## config.mk

```make
export PLATFORM = ihp-sg13g2
export DESIGN_NAME = wb_arbiter_flat
export DESIGN_NICKNAME = d
export VERILOG_FILES = /design/src/rtl/wb_arbiter_if.sv /design/src/rtl/wb_arbiter.sv /design/src/flat_wrapper.sv
export SDC_FILE = /design/constraint.sdc
export NUM_CORES = 1
export LEC_CHECK = 0
export BUFFER_PORTS_ARGS = -buffer_cell sg13g2_buf_2
export CAP_MARGIN = 25
export CORE_UTILIZATION = 40
export DETAILED_ROUTE_END_ITERATION = 12
export PLACE_DENSITY = 0.64
export SYNTH_ARGS = -nofsm -noshare
export SYNTH_HDL_FRONTEND = slang
export SYNTH_SLANG_ARGS = --single-unit
```

## constraint.sdc

```tcl
create_clock -name clk -period 4.2 [get_ports clk]
set_clock_uncertainty 0.2 [all_clocks]
set_input_delay 0.63 -clock clk [delete_from_list [all_inputs] [get_ports clk]]
set_output_delay 0.63 -clock clk [all_outputs]
set_load 0.005 [all_outputs]
```

## src/rtl/wb_arbiter_if.sv

```systemverilog
//------------------------------------------------------------------------------
// Module      : wb_arbiter_if
// Description : Writeback arbiter bus: two lane results, long-latency
//               handshake, and the two register-file write ports.
// Revision    : 1.0 - initial release
//------------------------------------------------------------------------------
`default_nettype none

interface wb_arbiter_if #(
    parameter int DEPTH = 4
);
    localparam int c_CNT_W = $clog2(DEPTH) + 1;

    logic               eu0_wb_en;
    logic [4:0]         eu0_wb_rd;
    logic [31:0]        eu0_wb_data;
    logic               eu1_wb_en;
    logic [4:0]         eu1_wb_rd;
    logic [31:0]        eu1_wb_data;
    logic               lu_valid;
    logic               lu_ready;
    logic [4:0]         lu_rd;
    logic [31:0]        lu_data;
    logic               write_en_0;
    logic [4:0]         write_addr_0;
    logic [31:0]        write_data_0;
    logic               write_en_1;
    logic [4:0]         write_addr_1;
    logic [31:0]        write_data_1;
    logic [c_CNT_W-1:0] fifo_count;

    modport master (
        output eu0_wb_en, eu0_wb_rd, eu0_wb_data,
        output eu1_wb_en, eu1_wb_rd, eu1_wb_data,
        output lu_valid, lu_rd, lu_data,
        input  lu_ready,
        input  write_en_0, write_addr_0, write_data_0,
        input  write_en_1, write_addr_1, write_data_1,
        input  fifo_count
    );

    modport slave (
        input  eu0_wb_en, eu0_wb_rd, eu0_wb_data,
        input  eu1_wb_en, eu1_wb_rd, eu1_wb_data,
        input  lu_valid, lu_rd, lu_data,
        output lu_ready,
        output write_en_0, write_addr_0, write_data_0,
        output write_en_1, write_addr_1, write_data_1,
        output fifo_count
    );
endinterface

`default_nettype wire

```

## src/rtl/wb_arbiter.sv

```systemverilog
//------------------------------------------------------------------------------
// Module      : wb_arbiter
// Description : Register-file writeback arbiter for two non-stalling lanes plus
//               a FIFO-buffered long-latency source draining into idle ports.
// Revision    : 1.0 - initial release
//------------------------------------------------------------------------------
`default_nettype none

module wb_arbiter #(
    parameter int DEPTH = 4
) (
    input  wire logic    clk,
    input  wire logic    rst,
    wb_arbiter_if.slave  bus
);
    localparam int c_PTR_W = $clog2(DEPTH);
    localparam int c_CNT_W = c_PTR_W + 1;
    localparam int c_ENT_W = 37;
    localparam logic [c_CNT_W-1:0] c_FULL = c_CNT_W'(DEPTH);

    logic [c_ENT_W-1:0] r_mem [DEPTH];
    logic [c_PTR_W-1:0] r_head;
    logic [c_PTR_W-1:0] r_tail;
    logic [c_CNT_W-1:0] r_count;

    logic               r_wr_en_0;
    logic [4:0]         r_wr_addr_0;
    logic [31:0]        r_wr_data_0;
    logic               r_wr_en_1;
    logic [4:0]         r_wr_addr_1;
    logic [31:0]        r_wr_data_1;

    logic               w_e0;
    logic               w_e1;
    logic               w_ready;
    logic               w_push;
    logic               w_pop0;
    logic               w_pop1;
    logic [c_PTR_W-1:0] w_idx1;
    logic [c_ENT_W-1:0] w_ent0;
    logic [c_ENT_W-1:0] w_ent1;
    logic               w_wr0;
    logic               w_wr1;
    logic [4:0]         w_addr0;
    logic [4:0]         w_addr1;
    logic [31:0]        w_data0;
    logic [31:0]        w_data1;

    // Lane 1 is younger, so it wins a same-register conflict.
    assign w_e1 = bus.eu1_wb_en && (bus.eu1_wb_rd != 5'd0);
    assign w_e0 = bus.eu0_wb_en && (bus.eu0_wb_rd != 5'd0) &&
                  !(w_e1 && (bus.eu0_wb_rd == bus.eu1_wb_rd));

    // Registered occupancy only: a same-cycle pop never frees a slot for a push.
    assign w_ready = !rst && (r_count < c_FULL);
    assign w_push  = bus.lu_valid && w_ready;

    assign w_pop0 = !w_e0 && (r_count != '0);
    assign w_pop1 = !w_e1 && (w_pop0 ? (r_count >= c_CNT_W'(2)) : (r_count != '0));
    assign w_idx1 = w_pop0 ? (r_head + c_PTR_W'(1)) : r_head;
    assign w_ent0 = r_mem[r_head];
    assign w_ent1 = r_mem[w_idx1];

    assign w_wr0   = w_e0 || (w_pop0 && (w_ent0[36:32] != 5'd0));
    assign w_addr0 = w_e0 ? bus.eu0_wb_rd   : w_ent0[36:32];
    assign w_data0 = w_e0 ? bus.eu0_wb_data : w_ent0[31:0];
    assign w_wr1   = w_e1 || (w_pop1 && (w_ent1[36:32] != 5'd0));
    assign w_addr1 = w_e1 ? bus.eu1_wb_rd   : w_ent1[36:32];
    assign w_data1 = w_e1 ? bus.eu1_wb_data : w_ent1[31:0];

    // Storage carries no reset; validity is tracked by the pointers and count.
    always_ff @(posedge clk) begin
        if (w_push) begin
            r_mem[r_tail] <= {bus.lu_rd, bus.lu_data};
        end
    end

    always_ff @(posedge clk or posedge rst) begin
        if (rst) begin
            r_head  <= '0;
            r_tail  <= '0;
            r_count <= '0;
        end else begin
            r_tail  <= r_tail + c_PTR_W'(w_push);
            r_head  <= r_head + c_PTR_W'(w_pop0) + c_PTR_W'(w_pop1);
            r_count <= r_count + c_CNT_W'(w_push) - c_CNT_W'(w_pop0) - c_CNT_W'(w_pop1);
        end
    end

    // Address/data hold their last value on cycles where the port is idle.
    always_ff @(posedge clk or posedge rst) begin
        if (rst) begin
            r_wr_en_0   <= 1'b0;
            r_wr_addr_0 <= '0;
            r_wr_data_0 <= '0;
            r_wr_en_1   <= 1'b0;
            r_wr_addr_1 <= '0;
            r_wr_data_1 <= '0;
        end else begin
            r_wr_en_0 <= w_wr0;
            r_wr_en_1 <= w_wr1;
            if (w_wr0) begin
                r_wr_addr_0 <= w_addr0;
                r_wr_data_0 <= w_data0;
            end
            if (w_wr1) begin
                r_wr_addr_1 <= w_addr1;
                r_wr_data_1 <= w_data1;
            end
        end
    end

    assign bus.lu_ready     = w_ready;
    assign bus.write_en_0   = r_wr_en_0;
    assign bus.write_addr_0 = r_wr_addr_0;
    assign bus.write_data_0 = r_wr_data_0;
    assign bus.write_en_1   = r_wr_en_1;
    assign bus.write_addr_1 = r_wr_addr_1;
    assign bus.write_data_1 = r_wr_data_1;
    assign bus.fifo_count   = r_count;

endmodule

`default_nettype wire

```

## src/flat_wrapper.sv

```systemverilog
// flat-port wrapper written by rule: the top's interface ports become plain ports
module wb_arbiter_flat 
#(
    parameter int DEPTH = 4
)
  (clk, rst, bus_eu0_wb_en, bus_eu0_wb_rd, bus_eu0_wb_data, bus_eu1_wb_en, bus_eu1_wb_rd, bus_eu1_wb_data, bus_lu_valid, bus_lu_rd, bus_lu_data, bus_lu_ready, bus_write_en_0, bus_write_addr_0, bus_write_data_0, bus_write_en_1, bus_write_addr_1, bus_write_data_1, bus_fifo_count);
  wb_arbiter_if #(.DEPTH(DEPTH)) bus_i ();
  input  wire logic clk;
  input  wire logic rst;
  input wire logic [$bits(bus_i.eu0_wb_en)-1:0] bus_eu0_wb_en;
  input wire logic [$bits(bus_i.eu0_wb_rd)-1:0] bus_eu0_wb_rd;
  input wire logic [$bits(bus_i.eu0_wb_data)-1:0] bus_eu0_wb_data;
  input wire logic [$bits(bus_i.eu1_wb_en)-1:0] bus_eu1_wb_en;
  input wire logic [$bits(bus_i.eu1_wb_rd)-1:0] bus_eu1_wb_rd;
  input wire logic [$bits(bus_i.eu1_wb_data)-1:0] bus_eu1_wb_data;
  input wire logic [$bits(bus_i.lu_valid)-1:0] bus_lu_valid;
  input wire logic [$bits(bus_i.lu_rd)-1:0] bus_lu_rd;
  input wire logic [$bits(bus_i.lu_data)-1:0] bus_lu_data;
  output wire logic [$bits(bus_i.lu_ready)-1:0] bus_lu_ready;
  output wire logic [$bits(bus_i.write_en_0)-1:0] bus_write_en_0;
  output wire logic [$bits(bus_i.write_addr_0)-1:0] bus_write_addr_0;
  output wire logic [$bits(bus_i.write_data_0)-1:0] bus_write_data_0;
  output wire logic [$bits(bus_i.write_en_1)-1:0] bus_write_en_1;
  output wire logic [$bits(bus_i.write_addr_1)-1:0] bus_write_addr_1;
  output wire logic [$bits(bus_i.write_data_1)-1:0] bus_write_data_1;
  output wire logic [$bits(bus_i.fifo_count)-1:0] bus_fifo_count;
  assign bus_i.eu0_wb_en = bus_eu0_wb_en;
  assign bus_i.eu0_wb_rd = bus_eu0_wb_rd;
  assign bus_i.eu0_wb_data = bus_eu0_wb_data;
  assign bus_i.eu1_wb_en = bus_eu1_wb_en;
  assign bus_i.eu1_wb_rd = bus_eu1_wb_rd;
  assign bus_i.eu1_wb_data = bus_eu1_wb_data;
  assign bus_i.lu_valid = bus_lu_valid;
  assign bus_i.lu_rd = bus_lu_rd;
  assign bus_i.lu_data = bus_lu_data;
  assign bus_lu_ready = bus_i.lu_ready;
  assign bus_write_en_0 = bus_i.write_en_0;
  assign bus_write_addr_0 = bus_i.write_addr_0;
  assign bus_write_data_0 = bus_i.write_data_0;
  assign bus_write_en_1 = bus_i.write_en_1;
  assign bus_write_addr_1 = bus_i.write_addr_1;
  assign bus_write_data_1 = bus_i.write_data_1;
  assign bus_fifo_count = bus_i.fifo_count;
  wb_arbiter #(.DEPTH(DEPTH)) u_core (.clk(clk), .rst(rst), .bus(bus_i));
endmodule
```

==> impl_metrics.yaml, run 1 <==
finish:
  area_growth_pct: 20.3
  final_nets: 1819
  final_common_cell: "dfrbpq_1"
  fin_cells: 1705
  final_cell_mix: "dfrbpq_1, mux2_1, buf_2"
  layout-drive-gt1-share: 0.144
  diodes: 0
  post-route-util: 0.487
worst_setup_path:
  worst_setup_path_end_kind: "register"
  crit_required_ns: 4.17
  r2r-end: "u_core.bus.write_data_1[16]"
  critPathArrivalTime_ns: 3.09
  r2r_start: "u_core.bus.fifo_count[2]"
  crit_type: "in -> reg"
  start_kind: "primary input"
  rr_worst_depth: 13
  critical_path.max_fanout: 8
  ff2ff_setup_slack_ns: 1.62
yosys:
  ys_seq_elements: 231
  synthCells: 1270
  avgSynthCellArea_um2: 18.2
  synth_cell_types: 37
  syn_area_um2: 23100
  ys.flop_type: "dfrbpq_1"
  seq_area_frac_synth: 0.491
  yosys_warnings: 1
place:
  hpwl_um: 42300
  dp.cells: 1663
  numPortBuffers: 195
  gp_congestion: 0.552
hold_path:
  min_to: "u_core.r_mem[1][0]"
  hold-path-cell-count: 1
  hp-start: "u_core.r_mem[1][0]"
  hp-class: "reg -> reg"
pwr:
  p_leak_nw: 1990
  p_comb_frac: 0.343
  totalPowerFinal_mw: 10.5
  p_seq_frac: 0.474
  clock_power_share: 0.183
  switchingPower_mw: 3.06
  switching_share: 0.290
  power_density_nw_per_um2: 380
  vdd_drop_max_mv: 4.78
  intPower_mw: 7.49
grt:
  grt_pass1_wl_um: 80100
  grt_pass1_vias: 11182
  antenna_found_initial: 0
  grt_usage: 0.0900
  grt_overflow: 0
  grt_start_max_net_pins: 9
route:
  wl_metal3_um: 25200
  vias_per_cell: 6.25
  drc: 0
  drt-wirelength-per-cell_um: 31.4
  dr_wl_metal4_um: 1970
  wirelength_um: 53600
  via_count: 10652
  ant_nets: 0
  highest_layer: "Metal5"
  metal2_length_um: 26400
  firstDrtPassIters: 4
  drtIter0Drc: 549
outcome:
  outcome: "completed"
floorplan:
  die_x_um: 275
  ios: 196
  die_y_um: 275
  tap-cell-count: 0
  core_area_um2: 57000
  start_util: 0.404
  row_count: 63
  die_area_um2: 75700
timing:
  rsz0062_at_grt: "false"
  final.period_utilization: 0.742
  worst_hold_slack_ns: 0.114
  setup_viol: 0
  max_freq_mhz: 321
  tns_ns: 0
  slew_violations: 0
  fin_crit_ns: 3.12
  drv_fanout: 0
  tightest_slew_ns: 0.725
  max_slew_margin: 0.711
  finalHoldViolCount: 0
job:
  maxCapViolCount: 0
cts:
  clock_path_buffers: 3
  cts-root-buf: "buf_8"
  post_cts_resize_count: 0
  clock_latency_ns: 0.29
  cts_hold_buffers: 0
  cts.clk_slew.worst_paths_ns: 0.02
  cts_setup_buffers: 0
  cts_tree: "done"
  cts.sinks: 231
  htree_levels: 3
  cts_buffers: 38
power by group through the flow:
stage / combinational [mW] / sequential (mW) / clock (mW)
floorplan: 2.56 / 4.84 / 0
finish: 3.61 / 5.00 / 1.93
CTS: 3.62 / 5.00 / 1.95
global placement: 3.54 / 5.00 / 0
global route: 3.98 / 5.10 / 2.03
detailed placement: 3.59 / 5.02 / 0
metrics by stage:
step	cell area, um2	setup slack [ns]
3_3_place_gp	26100	0.917
6_report	27800	1.08
2_1_floorplan	24100	1.72
4_1_cts	27800	1.15
5_1_grt	27800	0.983
3_5_place_dp	26100	0.833
cell usage after synthesis, drive strengths merged, types with 2 or more instances:
library cell	n	area [um2]
nand3	69	626
nor2b	6	54.4
a22oi	67	727
o21ai	60	544
xnor2	8	116
nor2	52	381
a221oi	37	537
nor4	6	98.0
dfrbpq	231	11300
a21o	35	445
and3	33	419
or4	2	29.0
nand2b	3	27.2
a21oi	120	1090
inv	43	234
nand2	123	896
and2	9	81.6
mux4	2	76.2
or3	3	38.1
nor3	15	143
buf	117	1070
mux2	223	4050
worst max-delay path by stage:
stage / slack [ns] / start / to
2_1_floorplan: 1.72 / rst / u_core.bus.fifo_count[0]
3_3_place_gp: 0.92 / bus_eu0_wb_rd[4] / u_core.bus.write_data_1[17]
3_5_place_dp: 0.83 / bus_eu0_wb_rd[4] / u_core.bus.write_data_1[16]
4_1_cts: 1.15 / bus_eu0_wb_rd[4] / u_core.bus.write_data_1[15]
5_1_grt: 0.98 / bus_eu0_wb_rd[4] / u_core.bus.write_data_1[21]
6_report: 1.08 / bus_eu0_wb_rd[4] / u_core.bus.write_data_1[16]
critical path, cell delays in order:
cell and delay (ns):
buf_2 0.08, or4_1 0.21, o21ai_1 0.28, a21oi_2 0.20, buf_1 0.19, o21ai_1 0.14, a21oi_1 0.09, or3_1 0.17
or3_1 0.17, o21ai_1 0.13, buf_1 0.19, buf_2 0.18, buf_1 0.23, mux2_1 0.20
area by class of cell:
cell class                      instances  area [um2]
Fill cell                            3318       29300
Sequential cell                       231       11300
Clock buffer                           41        1660
Tie cell                              148        1070
Clock inverter                          1        5.44
Inverter                               43         234
Multi-Input combinational cell        878       10400
Timing Repair Buffer                  363        3010
cells by family after synthesis:
logic type | share of synthesized area
AND/OR/NAND/NOR | 0.123
AO/OA/AOI/OAI | 0.145
buffers and inverters | 0.0564
flip-flops | 0.491
XOR/XNOR | 0.00566
multiplexers | 0.179
other | 0.000315
layer usage:
metal / GRT usage / vias to the layer above
Metal5: 0 / -
Metal4: 0.00543 / 4
Metal3: 0.153 / 274
Metal2: 0.207 / 4904
Metal1: - / 5470
flip-flops by register name, indices dropped and copies added (netlist names):
signal,count
u_core.bus.write_data_1,32
u_core.bus.write_addr_1,5
u_core.bus.write_en_0,1
u_core.bus.write_data_0,32
u_core.bus.write_en_1,1
u_core.bus.write_addr_0,5
u_core.r_tail,2
u_core.r_mem,148
u_core.r_head,2
u_core.bus.fifo_count,3
Power figures use the tool's default switching activity.
==> inputs of run 2 (changes only) <==
PLACE_DENSITY = 0.66   (was 0.64)
clock period = 2.7 ns   (was 4.2 ns; I/O delays follow)
==> run 2 against run 1 <==
  * Critical path depth is 2 lower
  * Critical path type unchanged
  * Combinational power is 58% higher
  * Die area stayed put
  * Critical endpoint is now u_core.bus.write_data_1[12]
  * Largest cell class unchanged
  * Largest power group unchanged
  * Sequential power is 56% higher
  * Wire length is 0.15% higher
  * Clock-buffer cell count stayed put
==> impl_metrics.yaml, run 2 (synthesis gave the netlist of run 1 again) <==
finish:
  final_cell_mix: "dfrbpq_1, mux2_1, buf_2"
  final_nets: 1827
  largest_reg_flops: 148
  layout-drive-gt1-share: 0.158
  area_growth_pct: 21.0
  fin_cells: 1713
  finalInstanceArea_um2: 27900
  largest-register: "u_core.r_mem"
  diodes: 0
  final_common_cell: "dfrbpq_1"
worst_setup_path:
  slowest_delay_ns: 0.28
  worstPathCellList: "buf_2 -> or2_1 -> a221oi_1 -> a21oi_2 -> nor2_1 -> buf_1 -> buf_1 -> buf_1 -> a221oi_1 -> a21o_1 -> a22oi_1 -> mux2_1"
  crit_type: "in -> reg"
  critPathLaunch: "bus_eu1_wb_rd[0]"
  r2r_start: "u_core.bus.fifo_count[1]"
  start_kind: "primary input"
  crit_slowest_cell: "nor2_1"
  crit_top_cell: "buf_1"
  critPathArrivalTime_ns: 2.39
  critical_path.max_fanout: 8
  worst_setup_path_end_kind: "register"
  crit_required_ns: 2.68
floorplan:
  core_area_um2: 57000
  row_count: 63
  die_x_um: 275
  tap-cell-count: 0
  die_y_um: 275
  start_util: 0.404
  ios: 196
  die_area_um2: 75700
cts:
  cts_setup_buffers: 0
  cts_hold_buffers: 0
  cts-root-buf: "buf_8"
  cts_tree: "done"
  post_cts_resize_count: 0
  clock_latency_ns: 0.30
  cts.sinks: 231
  cts.clk_slew.worst_paths_ns: 0.02
  clock_path_buffers: 3
  cts_buffers: 38
  htree_levels: 3
job:
  maxCapViolCount: 0
route:
  drt-wirelength-per-cell_um: 31.3
  drtIter0Drc: 550
  firstDrtPassIters: 5
  vias_per_cell: 6.26
  wirelength_um: 53700
  metal2_length_um: 27100
  via_count: 10725
  drc: 0
  ant_nets: 0
  dr_wl_metal4_um: 1220
  wl_metal3_um: 25300
timing:
  drv_fanout: 0
  max_freq_mhz: 415
  finalHoldViolCount: 0
  final.period_utilization: 0.893
  tns_ns: 0
  fin_crit_ns: 2.41
  setup_slack_ns: 0.290
  slew_violations: 0
  max_slew_margin: 0.820
  tightest_slew_ns: 0.452
  rsz0062_at_grt: "false"
  worst_hold_slack_ns: 0.0666
  setup_viol: 0
place:
  place_ws_ns: 0.0332
  hpwl_um: 42700
  gp_congestion: 0.549
  numPortBuffers: 195
  dp.cells: 1671
  dpl_cell_area_um2: 26200
grt:
  grt_overflow: 0
  grt_pass1_vias: 11275
  antenna_found_initial: 0
  grt_usage: 0.0909
  grt_start_max_net_pins: 9
  grt_pass1_wl_um: 81000
pwr:
  p_leak_nw: 1990
  vdd_drop_max_mv: 14.9
  power_density_nw_per_um2: 591
hold_path:
  hp-class: "in -> reg"
  hp-start: "bus_eu0_wb_data[0]"
outcome:
  outcome: "completed"
-- run 2: cell types whose count changed in the layout (fill, tap and decap cells not counted) --
cell,before,now
buf_1,165,148
buf_8,10,11
buf_4,1,9
buf_2,196,212
-- run 2: cell type report --
type / instances / area, um2
repair buffers: 371 / 3180
clock buffers: 41 / 1660
fillers: 3267 / 29100
multi-input cells: 878 / 10400
tie cells: 148 / 1070
flip-flops and latches: 231 / 11300
inverters: 43 / 234
clock inverters: 1 / 5.44
-- run 2: path summary, 6_finish.rpt --
kind                       cells after the start  slack (ns)                     endpoint
max                                           12        0.29  u_core.bus.write_data_1[12]
min reg2reg                                    1        0.11          u_core.r_mem[1][27]
min                                            3        0.07   u_core.bus.write_data_0[0]
max in group asynchronous                      5        1.24  u_core.bus.write_data_0[27]
max reg2reg                                   12        0.36  u_core.bus.write_data_1[14]
min in group asynchronous                      2        0.33   u_core.bus.write_data_1[1]
-- run 2: metal layers --
metal / global-route usage / part of all wire / vias up
Metal1: - / - / 5492
Metal2: 0.216 / 0.51 / 4980
Metal3: 0.153 / 0.47 / 247
Metal4: 0.000735 / 0.023 / 6
Metal5: 0 / 0.00028 / -
-- run 2: power by group --
part           switching (mW)  total [mW]  internal [mW]
Sequential              0.820        7.80           6.98
Combinational            2.91        5.69           2.78
Clock                    1.03        3.00           1.96
-- run 2: critical path, delay by kind of cell --
kind | cells | cell delay [ns]
and+or+nand+nor | 2 | 0.40
AOI/OAI and AO/OA | 5 | 0.69
buffers and inverters | 4 | 0.77
muxes | 1 | 0.11
-- run 2: stage by stage --
stage	total power [mW]	util
finish	16.5	0.489
global route	17.4	0.489
CTS	16.5	0.489
detailed placement	13.5	0.460
global placement	13.4	0.460
floorplan	11.5	-
